This run uses the IHP SG13G2 PDK with a modified .lib file. The gates' delay, capacitance and power values were changed, so the results differ from those of the original IHP SG13G2. The other PDK files (.lef, .gds, wire RC) are unchanged.

**src/rtl/tdm_pkg.sv**
```systemverilog
// Shared definitions for the 4-slot TDM link: lane width, slot encodings and receive FSM states.
// The slot constants must match the selector encoding used on the transmit side.
package tdm_pkg;

    localparam int DATA_W = 8;

    localparam logic [1:0] SLOT_A = 2'b00;
    localparam logic [1:0] SLOT_B = 2'b01;
    localparam logic [1:0] SLOT_C = 2'b10;
    localparam logic [1:0] SLOT_D = 2'b11;

    typedef enum logic {
        HUNT   = 1'b0,
        LOCKED = 1'b1
    } sync_state_t;

endpackage

```
**src/rtl/tdm_frame_sync.sv**
```systemverilog
// Frame synchroniser: tracks slot position from SYNC, drives staging write-enables and the commit strobe.
// Framing violations produce a one-cycle error pulse; a missing sync on slot 0 drops lock.
module tdm_frame_sync
    import tdm_pkg::*;
(
    input  logic       clk,
    input  logic       rst,
    input  logic       valid,
    input  logic       sync,
    output logic [1:0] sel,
    output logic       lock,
    output logic [2:0] stage_we,
    output logic       commit,
    output logic       sync_err
);

    sync_state_t state, state_next;
    logic [1:0]  sel_next;
    logic        err_next;

    always_ff @(posedge clk) begin
        if (rst) begin
            state    <= HUNT;
            sel      <= SLOT_A;
            sync_err <= 1'b0;
        end else begin
            // NOTE: registered state uses non-blocking assignments so every flop samples pre-edge values.
            state    <= state_next;
            sel      <= sel_next;
            sync_err <= err_next;
        end
    end

    // NOTE: every combinational output gets a default first, so no path can infer a latch.
    always_comb begin
        state_next = state;
        sel_next   = sel;
        stage_we   = 3'b000;
        commit     = 1'b0;
        err_next   = 1'b0;

        if (valid) begin
            unique case (state)
                HUNT: begin
                    if (sync) begin
                        stage_we[0] = 1'b1;
                        sel_next    = SLOT_B;
                        state_next  = LOCKED;
                    end
                end
                LOCKED: begin
                    if (sync) begin
                        // A sync away from slot 0 restarts the frame on this beat.
                        err_next    = (sel != SLOT_A);
                        stage_we[0] = 1'b1;
                        sel_next    = SLOT_B;
                    end else begin
                        unique case (sel)
                            SLOT_A: begin
                                err_next   = 1'b1;
                                sel_next   = SLOT_A;
                                state_next = HUNT;
                            end
                            SLOT_B: begin
                                stage_we[1] = 1'b1;
                                sel_next    = SLOT_C;
                            end
                            SLOT_C: begin
                                stage_we[2] = 1'b1;
                                sel_next    = SLOT_D;
                            end
                            SLOT_D: begin
                                commit   = 1'b1;
                                sel_next = SLOT_A;
                            end
                        endcase
                    end
                end
            endcase
        end
    end

    assign lock = (state == LOCKED);

endmodule

```
**src/rtl/tdm_demux_1_4.sv**
```systemverilog
// Receive side of the 4-to-1 TDM link: stages slots A..C and commits all four outputs together
// on the slot-D beat, so A..D always hold one complete frame.
module tdm_demux_1_4
    import tdm_pkg::*;
#(
    parameter int W = DATA_W
) (
    input  logic         CLK,
    input  logic         RST,
    input  logic [W-1:0] DIN,
    input  logic         VALID,
    input  logic         SYNC,
    output logic [W-1:0] A,
    output logic [W-1:0] B,
    output logic [W-1:0] C,
    output logic [W-1:0] D,
    output logic [1:0]   SEL,
    output logic         LOCK,
    output logic         FRAME_DONE,
    output logic         SYNC_ERR
);

    logic [W-1:0] stage [0:2];
    logic [2:0]   stage_we;
    logic         commit;

    tdm_frame_sync u_frame_sync (
        .clk      (CLK),
        .rst      (RST),
        .valid    (VALID),
        .sync     (SYNC),
        .sel      (SEL),
        .lock     (LOCK),
        .stage_we (stage_we),
        .commit   (commit),
        .sync_err (SYNC_ERR)
    );

    always_ff @(posedge CLK) begin
        if (RST) begin
            // NOTE: the staging array is only three words, so it is cleared on reset like the outputs.
            for (int i = 0; i < 3; i++) stage[i] <= '0;
            A          <= '0;
            B          <= '0;
            C          <= '0;
            D          <= '0;
            FRAME_DONE <= 1'b0;
        end else begin
            FRAME_DONE <= commit;
            for (int i = 0; i < 3; i++) begin
                if (stage_we[i]) stage[i] <= DIN;
            end
            // Slot D bypasses staging so the frame lands one cycle after its last beat.
            if (commit) begin
                A <= stage[0];
                B <= stage[1];
                C <= stage[2];
                D <= DIN;
            end
        end
    end

endmodule
```
**config.mk**
```make
export PLATFORM = ihp-sg13g2
export DESIGN_NAME = tdm_demux_1_4
export DESIGN_NICKNAME = d
export VERILOG_FILES = /design/src/rtl/tdm_pkg.sv /design/src/rtl/tdm_frame_sync.sv /design/src/rtl/tdm_demux_1_4.sv
export SDC_FILE = /design/constraint.sdc
export NUM_CORES = 1
export LEC_CHECK = 0
export ABC_AREA = 0
export BUFFER_PORTS_ARGS = -buffer_cell sg13g2_buf_2
export CAP_MARGIN = 0
export CORE_MARGIN = 20
export CORE_UTILIZATION = 42
export CTS_CLUSTER_DIAMETER = 80
export DETAILED_ROUTE_END_ITERATION = 8
export LIB_FILES = /design/modified/sg13g2_stdcell_typ_1p20V_25C.lib
export PLACE_DENSITY = 0.66
export SKIP_CTS_REPAIR_TIMING = 1
export SLEW_MARGIN = 20
export SYNTH_ARGS = -nofsm -noshare
export SYNTH_HDL_FRONTEND = slang
export SYNTH_HIERARCHICAL = 1
export SYNTH_SLANG_ARGS = --single-unit
```
**constraint.sdc**
```tcl
create_clock -name CLK -period 0.9 [get_ports CLK]
set_input_delay 0.045 -clock CLK [delete_from_list [all_inputs] [get_ports CLK]]
set_output_delay 0.045 -clock CLK [all_outputs]
set_load 0.1 [all_outputs]
```
**ihp-sg13g2_excerpts/config.mk**
```make
# Excerpt of ihp-sg13g2/config.mk
# A value set with ?= is a default, which the design's own settings replace.
export DONT_USE_CELLS += \
sg13g2_lgcp_1 \
sg13g2_sighold \
sg13g2_slgcp_1 \
sg13g2_dfrbp_2
export IO_PLACER_V ?= Metal2
export IO_PLACER_H ?= Metal3
export MIN_ROUTING_LAYER    ?= Metal2
export MAX_ROUTING_LAYER    ?= Metal5
```
**ihp-sg13g2_excerpts/tech.lef**
```lef
# Excerpt of ihp-sg13g2/lef/sg13g2_tech.lef
LAYER Metal2
  TYPE ROUTING ;
  DIRECTION VERTICAL ;
  PITCH 0.48 ;
  WIDTH 0.20 ;
END Metal2
LAYER Metal3
  TYPE ROUTING ;
  DIRECTION HORIZONTAL ;
  PITCH 0.42 ;
  WIDTH 0.20 ;
END Metal3
LAYER Metal4
  TYPE ROUTING ;
  DIRECTION VERTICAL ;
  PITCH 0.48 ;
  WIDTH 0.20 ;
END Metal4
LAYER Metal5
  TYPE ROUTING ;
  DIRECTION HORIZONTAL ;
  PITCH 0.42 ;
  WIDTH 0.20 ;
END Metal5
# Excerpt of ihp-sg13g2/lef/sg13g2_stdcell.lef
SITE CoreSite
  CLASS CORE ;
  SIZE 0.48 BY 3.78 ;
END CoreSite
```
**ihp-sg13g2_excerpts/setRC.tcl**
```tcl
# Excerpt of ihp-sg13g2/setRC.tcl
# kohm/um and pF/um, for estimates until the routed wires are extracted.
set_layer_rc -layer Metal2 -resistance 2.53519E-03 -capacitance 1.69121E-04
set_layer_rc -layer Metal3 -resistance 1.54329E-03 -capacitance 1.82832E-04
set_layer_rc -layer Metal4 -resistance 6.31424E-04 -capacitance 1.66454E-04
set_layer_rc -layer Metal5 -resistance 6.84051E-04 -capacitance 8.57431E-05
set_wire_rc -signal -resistance 2.07259E-03 -capacitance 1.73072E-04
set_wire_rc -clock -resistance 2.48603E-03 -capacitance 1.44812E-04
```
**ihp-sg13g2_excerpts/modified/cells.lib**
```liberty
/* modified .lib: these are not the original PDK's values */
/* Excerpt of the modified library that the flow read. It holds, for a selection of cell families,
   the type with the most instances after synthesis (run 1). It also covers part of the worst setup
   path after layout (run 1). Delay tables are given for some arcs of that path, cut to the rows and
   columns near its slews and loads. Further tables are examples, with their first few index points
   only. Other cells, attributes and tables are omitted. */
/* /design/modified/sg13g2_stdcell_typ_1p20V_25C.lib (modified) */
library (sg13g2_stdcell_typ_1p20V_25C) {
  delay_model : table_lookup;
  capacitive_load_unit (1,pf);
  leakage_power_unit : "1pW";
  time_unit : "1ns";
  voltage_unit : "1V";
  nom_voltage : 1.2;
  power_lut_template (POWER_7x7ds1) {
    variable_1 : input_transition_time;
    variable_2 : total_output_net_capacitance;
  }
  lu_table_template (TIMING_DELAY_7x7ds1) {
    variable_1 : input_net_transition;
    variable_2 : total_output_net_capacitance;
  }
  power_lut_template (passive_POWER_7x1ds1) {
    variable_1 : input_transition_time;
  }
  cell (sg13g2_a21oi_1) {
    area : 9.072;
    cell_leakage_power : 53.8042;
    pin (Y) {
      direction : "output";
      function : "!((A1*A2)+B1)";
      timing () {
        related_pin : "A2";
        timing_sense : negative_unate;
        timing_type : combinational;
        cell_fall (TIMING_DELAY_7x7ds1) {
          index_1 ("0.0186, 0.0966, 0.174");
          index_2 ("0.001, 0.0234");
          values ( \
            "0.0362929, 0.114742", \
            "0.0601959, 0.145734", \
            "0.0759084, 0.172576" \
          );
        }
      }
      internal_power () {
        related_pin : "B1";
        rise_power (POWER_7x7ds1) {
          index_1 ("0.0186, 0.0966, 0.174");
          index_2 ("0.001, 0.0234");
          values ( \
            "0.00251345, 0.00301494", \
            "0.00244683, 0.00273601", \
            "0.00261942, 0.00265021" \
          );
        }
      }
    }
    pin (A1) {
      direction : "input";
      capacitance : 0.00385782;
    }
    pin (A2) {
      direction : "input";
      capacitance : 0.00390335;
    }
    pin (B1) {
      direction : "input";
      capacitance : 0.00368421;
    }
  }
  cell (sg13g2_and2_1) {
    area : 9.072;
    cell_leakage_power : 96.327;
    pin (X) {
      direction : "output";
      function : "(A*B)";
      timing () {
        related_pin : "A";
        timing_sense : positive_unate;
        timing_type : combinational;
        cell_rise (TIMING_DELAY_7x7ds1) {
          index_1 ("0.0186, 0.0966");
          index_2 ("0.001, 0.0234, 0.039");
          values ( \
            "0.0689494, 0.140485, 0.185936", \
            "0.102427, 0.174975, 0.220347" \
          );
        }
      }
    }
    pin (A) {
      direction : "input";
      capacitance : 0.00325448;
    }
    pin (B) {
      direction : "input";
      capacitance : 0.00324623;
    }
  }
  cell (sg13g2_buf_4) {
    area : 14.5152;
    cell_leakage_power : 172.051;
    pin (X) {
      direction : "output";
      function : "A";
    }
    pin (A) {
      direction : "input";
      capacitance : 0.00429449;
    }
  }
  cell (sg13g2_buf_8) {
    area : 23.5872;
    pin (X) {
      direction : "output";
      function : "A";
      timing () {
        related_pin : "A";
        timing_sense : positive_unate;
        timing_type : combinational;
        cell_rise (TIMING_DELAY_7x7ds1) {
          index_1 ("0.0966, 0.174");
          index_2 ("0.001, 0.1872");
          values ( \
            "0.0843107, 0.150926", \
            "0.106448, 0.17483" \
          );
        }
      }
    }
    pin (A) {
      direction : "input";
      capacitance : 0.0099363;
    }
  }
  cell (sg13g2_dfrbpq_1) {
    area : 48.9888;
    cell_leakage_power : 296.099;
    pin (Q) {
      direction : "output";
      function : "IQ";
    }
    pin (CLK) {
      direction : "input";
      capacitance : 0.00290816;
      internal_power () {
        rise_power (passive_POWER_7x1ds1) {
          index_1 ("0.0186, 0.0966");
          values ( \
            "0.0166807, 0.0160974" \
          );
        }
      }
    }
    pin (D) {
      direction : "input";
      capacitance : 0.0014906;
    }
    pin (RESET_B) {
      direction : "input";
      capacitance : 0.00534099;
    }
    ff (IQ,IQN) {
      clear : "RESET_B'";
      clocked_on : "CLK";
      next_state : "D";
    }
  }
  cell (sg13g2_dfrbpq_2) {
    area : 50.8032;
    pin (Q) {
      direction : "output";
      function : "IQ";
      timing () {
        related_pin : "CLK";
        timing_sense : non_unate;
        timing_type : rising_edge;
        cell_rise (TIMING_DELAY_7x7ds1) {
          index_1 ("0.0186, 0.0966");
          index_2 ("0.001, 0.0468, 0.078");
          values ( \
            "0.133983, 0.191396, 0.226243", \
            "0.164022, 0.221428, 0.256249" \
          );
        }
      }
    }
    pin (CLK) {
      direction : "input";
      capacitance : 0.00291801;
    }
    pin (D) {
      direction : "input";
      capacitance : 0.00149444;
    }
    pin (RESET_B) {
      direction : "input";
      capacitance : 0.00538726;
    }
    ff (IQ,IQN) {
      clear : "RESET_B'";
      clocked_on : "CLK";
      next_state : "D";
    }
  }
  cell (sg13g2_inv_1) {
    area : 5.4432;
    cell_leakage_power : 53.5527;
    pin (Y) {
      direction : "output";
      function : "!(A)";
      timing () {
        related_pin : "A";
        timing_sense : negative_unate;
        timing_type : combinational;
        cell_rise (TIMING_DELAY_7x7ds1) {
          index_1 ("0.0186, 0.0966");
          index_2 ("0.001, 0.0234, 0.039");
          values ( \
            "0.0137783, 0.0568809, 0.0858518", \
            "0.0266884, 0.0853439, 0.115469" \
          );
        }
      }
    }
    pin (A) {
      direction : "input";
      capacitance : 0.0028101;
    }
  }
  cell (sg13g2_nand2_1) {
    area : 7.2576;
    cell_leakage_power : 33.3107;
    pin (Y) {
      direction : "output";
      function : "!(A*B)";
      internal_power () {
        related_pin : "B";
        rise_power (POWER_7x7ds1) {
          index_1 ("0.0186, 0.0966, 0.174");
          index_2 ("0.001, 0.0234");
          values ( \
            "0.00299231, 0.00321864", \
            "0.0027583, 0.00300982", \
            "0.00293676, 0.00291522" \
          );
        }
      }
    }
    pin (A) {
      direction : "input";
      capacitance : 0.00401144;
    }
    pin (B) {
      direction : "input";
      capacitance : 0.00413959;
    }
  }
  cell (sg13g2_nand2b_1) {
    area : 9.072;
    pin (Y) {
      direction : "output";
      function : "!(!A_N*B)";
      timing () {
        related_pin : "A_N";
        timing_sense : positive_unate;
        timing_type : combinational;
        cell_rise (TIMING_DELAY_7x7ds1) {
          index_1 ("0.0186, 0.0966");
          index_2 ("0.001, 0.0234");
          values ( \
            "0.0489645, 0.110509", \
            "0.0803146, 0.142396" \
          );
        }
      }
    }
    pin (A_N) {
      direction : "input";
      capacitance : 0.00311663;
    }
    pin (B) {
      direction : "input";
      capacitance : 0.00420526;
    }
  }
  cell (sg13g2_nor2_2) {
    area : 10.8864;
    pin (Y) {
      direction : "output";
      function : "!(A+B)";
      timing () {
        related_pin : "A";
        timing_sense : negative_unate;
        timing_type : combinational;
        cell_rise (TIMING_DELAY_7x7ds1) {
          index_1 ("0.0186, 0.0966");
          index_2 ("0.001, 0.0234, 0.039");
          values ( \
            "0.044122, 0.118947, 0.169747", \
            "0.0702555, 0.153326, 0.205017" \
          );
        }
      }
    }
    pin (A) {
      direction : "input";
      capacitance : 0.00835678;
    }
    pin (B) {
      direction : "input";
      capacitance : 0.00807022;
    }
  }
  cell (sg13g2_nor2b_1) {
    area : 9.072;
    cell_leakage_power : 104.206;
    pin (Y) {
      direction : "output";
      function : "!(A+!B_N)";
    }
    pin (A) {
      direction : "input";
      capacitance : 0.00420981;
    }
    pin (B_N) {
      direction : "input";
      capacitance : 0.00326294;
    }
  }
  cell (sg13g2_o21ai_1) {
    area : 9.072;
    cell_leakage_power : 63.32;
    pin (Y) {
      direction : "output";
      function : "!((A1+A2)*B1)";
      timing () {
        related_pin : "A1";
        timing_sense : negative_unate;
        timing_type : combinational;
        cell_rise (TIMING_DELAY_7x7ds1) {
          index_1 ("0.0186, 0.0966, 0.174");
          index_2 ("0.001, 0.0234, 0.039");
          values ( \
            "0.0501311, 0.16772, 0.248238", \
            "0.0715112, 0.192024, 0.272754", \
            "0.085413, 0.212824, 0.293849" \
          );
        }
      }
    }
    pin (A1) {
      direction : "input";
      capacitance : 0.00485503;
    }
    pin (A2) {
      direction : "input";
      capacitance : 0.00481046;
    }
    pin (B1) {
      direction : "input";
      capacitance : 0.00462187;
    }
  }
  cell (sg13g2_or3_1) {
    area : 12.7008;
    cell_leakage_power : 74.373;
    pin (X) {
      direction : "output";
      function : "(A+B+C)";
      timing () {
        related_pin : "A";
        timing_sense : positive_unate;
        timing_type : combinational;
        cell_rise (TIMING_DELAY_7x7ds1) {
          index_1 ("0.0186, 0.0966, 0.174");
          index_2 ("0.001, 0.0234");
          values ( \
            "0.0451895, 0.0925379", \
            "0.0738094, 0.121434", \
            "0.0932673, 0.141656" \
          );
        }
      }
    }
    pin (A) {
      direction : "input";
      capacitance : 0.0033725;
    }
    pin (B) {
      direction : "input";
      capacitance : 0.00328592;
    }
    pin (C) {
      direction : "input";
      capacitance : 0.003124;
    }
  }
  cell (sg13g2_tiehi) {
    area : 7.2576;
    cell_leakage_power : 44.7109;
    pin (L_HI) {
      direction : "output";
      function : "1";
    }
  }
  cell (sg13g2_xnor2_1) {
    area : 14.5152;
    cell_leakage_power : 85.6975;
    pin (Y) {
      direction : "output";
      function : "!(A^B)";
      timing () {
        related_pin : "A";
        timing_sense : non_unate;
        timing_type : combinational;
        cell_rise (TIMING_DELAY_7x7ds1) {
          index_1 ("0.0186, 0.0966, 0.174");
          index_2 ("0.001, 0.0234");
          values ( \
            "0.0620116, 0.212513", \
            "0.0934091, 0.249185", \
            "0.112914, 0.280858" \
          );
        }
      }
    }
    pin (A) {
      direction : "input";
      capacitance : 0.0059591;
    }
    pin (B) {
      direction : "input";
      capacitance : 0.00539361;
    }
  }
}
```
# results with the modified .lib
Word-level counts from Yosys, hierarchy flattened
Memories as Yosys holds them, arrays and structs flattened. A register that Yosys moved wholly into a read port is not among the register bits.
Cells that the tools add are included.

word-level totals
  flip-flop bits (word level) = 13
  logic and storage cells = 53
  memories = 1
  RAM bits = 24

memories
  memory  depth  width  read ports  clocked after Yosys merged registers in  write ports  line                 text
  stage   3      8      3           3                                        3            tdm_demux_1_4.sv:23  logic [W-1:0] stage [0:2];

operators by class
  multiplexer cells = 33
  reductions and logical operators = 5
  equal/unequal tests = 4
  bitwise gates (word level) = 5

operators by type and width
  kind                count
  $mux 8              3
  $mux 1              22
  $mux 2              4
  $pmux 2 s3          1
  $eq 2x2->1 const B  2
  $pmux 2 s2          1
  $mux 3              1
  $or 1x1->1          3
  $reduce_or 3->1     1
  $eq 2x1->1 const B  1
  $logic_not 2->1     1
  $ne 2x2->1 const B  1
  $not 1->1           2
  $pmux 1 s2          1
  $reduce_and 2->1    1
  $reduce_bool 2->1   1
  $reduce_or 2->1     1

Logic depth before layout (Yosys ltp)
Gate-level depths: netlist (run 1).

  word-level depth = 9
  gate-level depth with buffers = 7

By module
Netlist (run 1), hierarchy kept.

modules (own cells, without submodules)
  module          area each (sq um)  instances  seq. area each (sq um)  cells each
  tdm_demux_1_4   4,546.9            1          2,792.4                 243
  tdm_frame_sync  426.3              1          196.0                   29

Worst setup path after synthesis (run 1)
No wires, ideal clock.

  path kind = flip-flop to flip-flop
  start point = register u_frame_sync.sel[1]
  end point = register B[4] (read register of stage)
  arrival time = 1.231 ns
  stages on the path, launching flop included = 8
  setup time = 0.100 ns
  period minus slack after synthesis = 1.330 ns
  path buffers = 2
  data required time = 0.800 ns
  setup slack = -0.430 ns
  path through = dfrbpq_1 > nor2b_2 > nand2_2 > nor2_1 > buf_16 > buf_16 > nand2b_1 > a21oi_1

on the way
  longest elaborated chain between the ends = 5

ends and longest elaborated chain
  element                   line                  text
  start: declaration        tdm_frame_sync.sv:10  output logic [1:0] sel,
  start signal: assignment  tdm_frame_sync.sv:29  sel <= sel_next;
  $eq 2x2->1                tdm_frame_sync.sv:58  unique case (sel)
  $mux 1                    tdm_frame_sync.sv:58
  $mux 1                    tdm_frame_sync.sv:52  if (sync) begin
  $mux 1                    tdm_frame_sync.sv:43  unique case (state)
  $mux 1                    tdm_frame_sync.sv:42  if (valid) begin
  named net commit          tdm_demux_1_4.sv:25   logic commit;
  end: declaration          tdm_demux_1_4.sv:14   output logic [W-1:0] B,

The timed path passes the listed nets, and every way through them passes these cells.
A chain may end at the register's enable or synchronous reset.

Final worst setup path (run 1)
  start point = register u_frame_sync.sel[1]
  end point = register A[4] (read register of stage)

on the way
  longest elaborated chain between the ends = 5

ends and longest elaborated chain
  element           line                  text
  $eq 2x2->1        tdm_frame_sync.sv:58
  $mux 1            tdm_frame_sync.sv:58
  $mux 1            tdm_frame_sync.sv:52
  $mux 1            tdm_frame_sync.sv:43
  $mux 1            tdm_frame_sync.sv:42
  named net commit  tdm_demux_1_4.sv:25
  end: declaration  tdm_demux_1_4.sv:13   output logic [W-1:0] A,

The timed path passes the listed nets, and every way through them passes these cells.

Cells and area after synthesis (run 1), for the excerpt's cell types
cells by type
  cell type                     count  area (sq um)
  dfrbpq_1                      61     2,988.3
  a21oi_1                       59     535.2
  nand2_1                       59     428.2
  nand2b_1                      57     517.1
  buf_4                         4      58.1
  inv_1                         4      21.8
  buf_8                         3      70.8
  nor2b_1                       2      18.1
  tiehi                         2      14.5
  xnor2_1                       1      14.5
  or3_1                         1      12.7
  nor2_2                        1      10.9
  and2_1                        1      9.1
  o21ai_1                       1      9.1
  types not in the excerpt (9)  16     264.8
  total                         272    4,973.2

Worst setup path after layout (run 1), arc by arc
Extracted parasitics: loads include the wires, and delays are computed at the effective capacitance, not at the whole load.

start of the path
  path kind = flip-flop to flip-flop
  clock arrival at the launching flip-flop = 0.3139 ns

arcs
  cell type  pins      transitions   wire delay to the input (ns)  input slew (ns)  load (pF)  arc delay (ns)  arrival at the output (ns)
  dfrbpq_2   CLK -> Q  rise -> rise  0.0000                        0.0289           0.0116     0.1512          0.4651
  nor2b_2    B_N -> Y  rise -> rise  0.0001                        0.0300           0.0130     0.1341          0.5994
  nand2_2    A -> Y    rise -> fall  0.0001                        0.0788           0.0187     0.0836          0.6830
  nor2_2     A -> Y    fall -> rise  0.0001                        0.0694           0.0270     0.1529          0.8360
  buf_8      A -> X    rise -> rise  0.0002                        0.1419           0.0871     0.1270          0.9632
  buf_16     A -> X    rise -> rise  0.0032                        0.0532           0.0569     0.0752          1.0416
  nand2b_1   A_N -> Y  rise -> rise  0.0006                        0.0259           0.0049     0.0627          1.1048
  a21oi_1    A2 -> Y   rise -> fall  0.0000                        0.0338           0.0030     0.0480          1.1529

at the end point
  arrival time = 1.1530 ns
  data required time = 1.1168 ns
  setup slack = -0.0362 ns

# results with the modified .lib
==> results of run 1 <==
-- critical path: stages (launching register included) --
cell,delay [ns]
dfrbpq_2,0.15
nor2b_2,0.13
nand2_2,0.08
nor2_2,0.15
buf_8,0.13
buf_16,0.08
nand2b_1,0.06
a21oi_1,0.05
-- flip-flops by register name, summed over array words and instances (netlist names) --
signal,cells
A,8
C,8
FRAME_DONE,1
u_frame_sync/sel,2
stage,24
D,8
B,8
u_frame_sync/sync_err,1
u_frame_sync/lock,1
-- worst max-delay path by stage --
| stage | end | slack [ns] |
|---|---|---|
| 2_1_floorplan | stage[0][21] | -0.22 |
| 3_3_place_gp | B[3] | -0.04 |
| 3_5_place_dp | B[2] | -0.05 |
| 4_1_cts | B[2] | -0.07 |
| 5_1_grt | B[0] | -0.1 |
| 6_report | A[4] | -0.04 |
-- cell usage in the layout, fill, tap and decap left out, drive strengths merged --
master and instances:
buf 129, a22oi 2, dlygate4sd3 10, tiehi 61
or3 1, xnor2 1, nor2b 3, a21oi 59
o21ai 1, nand2b 57, and2 1, inv 4
nor3 2, nor2 2, dfrbpq 61, nand2 60
-- power groups by stage --
stage / clock network [mW] / logic [mW] / registers [mW]
2_1_floorplan: 0 / 0.107 / 5.67
3_3_place_gp: 0 / 0.228 / 5.65
3_5_place_dp: 0 / 0.229 / 5.65
4_1_cts: 3.40 / 0.230 / 5.60
5_1_grt: 3.52 / 0.311 / 5.60
6_report: 3.35 / 0.290 / 5.60
-- kinds of logic after synthesis --
logic type / count (synthesis)
buffers and inverters: 20
flip-flops: 61
AO/OA/AOI/OAI: 62
XOR/XNOR: 1
AND/OR/NAND/NOR: 126
other: 2
-- layer usage --
| layer | share of wire | vias to the layer above | global-route usage |
|---|---|---|---|
| Metal1 | - | 1224 | - |
| Metal2 | 0.59 | 987 | 0.151 |
| Metal3 | 0.40 | 20 | 0.0870 |
| Metal4 | 0.0075 | 0 | 0 |
| Metal5 | 0 | - | 0 |
-- area by class of cell --
| type | count | share of cell area |
|---|---|---|
| Sequential cell | 61 | 0.425 |
| Multi-Input combinational cell | 189 | 0.245 |
| Timing Repair Buffer | 107 | 0.192 |
| Clock buffer | 32 | 0.0718 |
| Tie cell | 61 | 0.0628 |
| Inverter | 4 | 0.00335 |
-- metrics by stage --
step	setup TNS, ns	hold WS [ns]
detailed placement	-0.758	0.227
global route	-3.07	0.0279
CTS	-1.22	-0.101
finish	-0.993	0.0409
global placement	-0.351	0.227
floorplan	-7.38	0.0874
==> run summary, run 1 <==
RR Endpoint -> A[4]
Arrival @ worst endpoint -> 1.15 ns
Internal Power -> 8.21 mW
CTS tree -> done
hold path endpoint -> u_frame_sync/sel[1]
Critical Path Source Type -> register
Die X -> 149 um
Critical Path Source -> u_frame_sync/sel[1]
sw frac -> 0.112
syn_area_per_cell -> 18.3 um2
P per Cell Area -> 1310 nW/um2
Post-DP HPWL -> 6710 um
max_slew headroom -> 0.917
Clk pwr share -> 0.363
clk root buf -> buf_4
Fill cells -> 624
main combinational cell family by area after synthesis -> simple AND/OR/NAND/NOR gates
yosys warns -> 5
Final Non-Filler Cells -> 454
ant diodes -> 0
share of layout cells above drive strength 1 -> 0.280
Mapped Cells -> 272
initial antenna violation count -> 0
Crit path required time -> 1.12 ns
CTS Buf Count -> 17
CTS H-tree depth -> 4
nets@finish -> 453
Pleak -> 223 nW
# IOs -> 49
status -> finished, violations left
post-synthesis mux area share -> 0
ANT nets after route -> 0
max-fanout violation count -> 1
synth unique cells -> 23
critical path start-end classification -> register to register
Total GRT Usage -> 0.0575
Multi-input gate area -> 1730 um2
Hold Vio Cnt, Final -> 0
WL final -> 9170 um
post-synthesis xor/xnor area fraction -> 0.00292
post-synthesis sequential area ratio -> 0.601
initial drt markers -> 104
cell taking the most area after synthesis -> dfrbpq_1
DRT Metal2 WL -> 5410 um
Core Util, Final -> 0.614
sequential power share -> 0.606
Synth Cell Area -> 4970 um2
top cell type's share of synthesized area -> 0.601
worst-margin pin slew -> 0.208 ns
most frequent cell after synthesis -> dfrbpq_1
cell area after layout -> 7050 um2
Worst Path Max Fanout -> 8
post-place instance area -> 6010 um2
RSZ-0062 raised after global routing -> yes
DR pass1 iterations -> 4
Post-synth top cells -> dfrbpq_1 (61), a21oi_1 (59), nand2_1 (59)
TAP cells -> 0
Metal3 routed wirelength -> 3690 um
worst r2r path cells -> 7
Core ar. -> 11500 um2
chip height -> 149 um
P&R area growth vs syn -> 41.8%
HP Class -> input port to register
Simple-Gate Fraction of Synth Area -> 0.212
synth top area cells -> dfrbpq_1 (60%), a21oi_1 (11%), nand2b_1 (10%)
Final min period -> 0.936 ns
Synth Register Bits -> 61
worst r2r src -> u_frame_sync/sel[1]
routed vias -> 2231
switching pwr -> 1.03 mW
total power -> 9.24 mW
Clock Latency Late Sink -> 0.31 ns
power share of the combinational group -> 0.031
Die Footprint -> 22100 um2
failing checks -> fanout limit, setup timing
R2R Setup Slk -> -0.04 ns
CTS max path bufs -> 2
CTS Sinks -> 61
Clock Pin Slew Worst Setup and Hold Paths -> 0.03 ns
FP Rows -> 28
DP Worst Slack -> -0.0459 ns
final worst setup slack -> -0.0362 ns
fmax -> 1.07 GHz
drc violations -> 0
max cap viols -> 0
Finish-stage setup viols -> 40
nature of the critical path endpoint -> register
routability cong. -> 0.507
skew final -> 0.00267 ns
Metal4 WL -> 69 um
Worst VDD drop -> 10.3 mV
port buffer count -> 48
hold_sp -> SYNC
Placed Instances -> 405
ys flop type -> dfrbpq_1
vias per inst -> 4.91
crit share post-route -> 1.04
vias in the first global route -> 2229
largest net degree at the start of global routing -> 17
first-pass GRT wire length -> 13700 um
fin. max-slew vios -> 0
hold path cells -> 5
post-synthesis compound-gate area fraction -> 0.114
Initial Utilization -> 0.433
gr ovfl total -> 0
routed length per instance -> 20.2 um
Seq. cell area -> 2990 um2
(Power assumes the default switching activity.)
==> run 2, diff against run 1 <==
PLACE_DENSITY = default   (was 0.66)
clock period = 0.91 ns   (was 0.9 ns; I/O delays follow)
# results with the modified .lib
==> run summary, run 2 (synthesis results as in run 1) <==
sw frac -> 0.113
max_slew headroom -> 0.920
# IOs -> 49
WHS -> -0.0690 ns
status -> finished, violations left
Die X -> 149 um
largest reg by FF count -> stage
vias per inst -> 4.85
DR pass1 iterations -> 4
final worst setup slack -> -0.0331 ns
critical path start-end classification -> register to register
max-fanout violation count -> 1
power share of the combinational group -> 0.029
switching pwr -> 1.03 mW
share of layout cells above drive strength 1 -> 0.260
Crit path required time -> 1.13 ns
hold path cells -> 3
TAP cells -> 0
P per Cell Area -> 1330 nW/um2
RR Endpoint -> D[1]
initial antenna violation count -> 0
drc violations -> 0
max cap viols -> 0
routed vias -> 2162
hold_sp -> DIN[3]
Worst VDD drop -> 9.91 mV
CTS max path bufs -> 2
Finish-stage setup viols -> 24
skew final -> 0.00367 ns
Critical Path Source Type -> register
CTS Buf Count -> 17
R2R Setup Slk -> -0.03 ns
Clock Latency Late Sink -> 0.31 ns
CTS Sinks -> 61
max FFs per register -> 24
Hold Vio Cnt, Final -> 4
worst r2r path cells -> 8
chip height -> 149 um
failing checks -> hold timing, fanout limit, setup timing
gr ovfl total -> 0
largest net degree at the start of global routing -> 17
Die Footprint -> 22100 um2
vias in the first global route -> 2181
routed length per instance -> 19.8 um
routability cong. -> 0.512
HP Class -> input port to register
port buffer count -> 48
Post-DP HPWL -> 6500 um
Arrival @ worst endpoint -> 1.16 ns
initial drt markers -> 90
Metal4 WL -> 10 um
FP Rows -> 28
worst-margin pin slew -> 0.200 ns
CP delay by family, top -> simple AND/OR/NAND/NOR gates
CTS tree -> done
Clk pwr share -> 0.365
nature of the critical path endpoint -> register
clk root buf -> buf_4
Final min period -> 0.943 ns
crit-path cells -> nor2b_2, nand2_2, nor2_2, buf_2, buf_8, buf_16, nand2b_1, a21oi_1
Core ar. -> 11500 um2
Core Util, Final -> 0.596
ANT nets after route -> 0
Buffers & Inverters on Critical Path -> 3
crit share post-route -> 1.04
fmax -> 1.06 GHz
RSZ-0062 raised after global routing -> yes
DRT Metal2 WL -> 5240 um
WL final -> 8830 um
CTS H-tree depth -> 4
CP max stage delay -> 0.15 ns
commonest non-fill, non-tap cells in the layout -> tiehi (61), buf_2 (61), a21oi_1 (59), dfrbpq_1 (58), nand2b_1 (57)
nets@finish -> 445
first-pass GRT wire length -> 13500 um
worst r2r src -> u_frame_sync/sel[1]
Clock Pin Slew Worst Setup and Hold Paths -> 0.03 ns
Initial Utilization -> 0.433
Worst Path Max Fanout -> 8
hold path endpoint -> stage[0][11]
sequential power share -> 0.607
slowest CP cell -> dfrbpq_2
Pleak -> 237 nW
Internal Power -> 8.10 mW
Metal3 routed wirelength -> 3580 um
ant diodes -> 0
P&R area growth vs syn -> 37.6%
fin. max-slew vios -> 0
Total GRT Usage -> 0.0559
[run 2: worst max path at each step]
stage / startpoint / endpoint / slack [ns] / cells past startpoint
global placement: u_frame_sync/sel[1] / A[2] / 0.002 / 7
CTS: u_frame_sync/sel[1] / A[3] / -0.05 / 7
detailed placement: u_frame_sync/sel[1] / D[1] / -0.04 / 7
global route: u_frame_sync/sel[1] / D[3] / -0.08 / 8
floorplan: u_frame_sync/sel[1] / stage[0][21] / -0.21 / 6
finish: u_frame_sync/sel[1] / D[1] / -0.03 / 8
[run 2: cell type report]
cell class / instances / area (um2)
timing repair buffer: 99 / 1190
fill: 610 / 4640
inverter: 4 / 23.6
tie: 61 / 443
sequential: 61 / 2990
clock buffer: 32 / 506
multi-input combinational: 189 / 1690
[run 2: through the flow]
stage               setup slack, ns  cells  power (mW)  area [um2]  TNS, ns
floorplan                    -0.208    331        5.72        5460    -6.89
global placement            0.00160    396        5.80        5930        0
detailed placement          -0.0366    396        5.80        5930   -0.455
CTS                         -0.0452    428        9.12        6440   -0.663
global route                -0.0755    446        9.31        6840    -1.87
finish                      -0.0331    446        9.13        6840   -0.481
[run 2: tightest hold or removal path, stage by stage]
cell,delay [ns]
buf_2,0.09
nand2_1,0.04
a21oi_1,0.04
[run 2: per-layer routing]
metal / track usage / share of wire / vias up
Metal2: 0.147 / 0.59 / 950
Metal5: 0 / 0 / -
Metal4: 0 / 0.0011 / 0
Metal1: - / - / 1206
Metal3: 0.0840 / 0.41 / 6
[run 2: power by group through the flow]
stage                     sequential [mW]  clock (mW)  combinational, mW
after floorplan                      5.61           0              0.105
after global placement               5.59           0              0.210
after detailed placement             5.59           0              0.213
after CTS                            5.54        3.37              0.213
after global routing                 5.54        3.50              0.282
final                                5.54        3.33              0.262
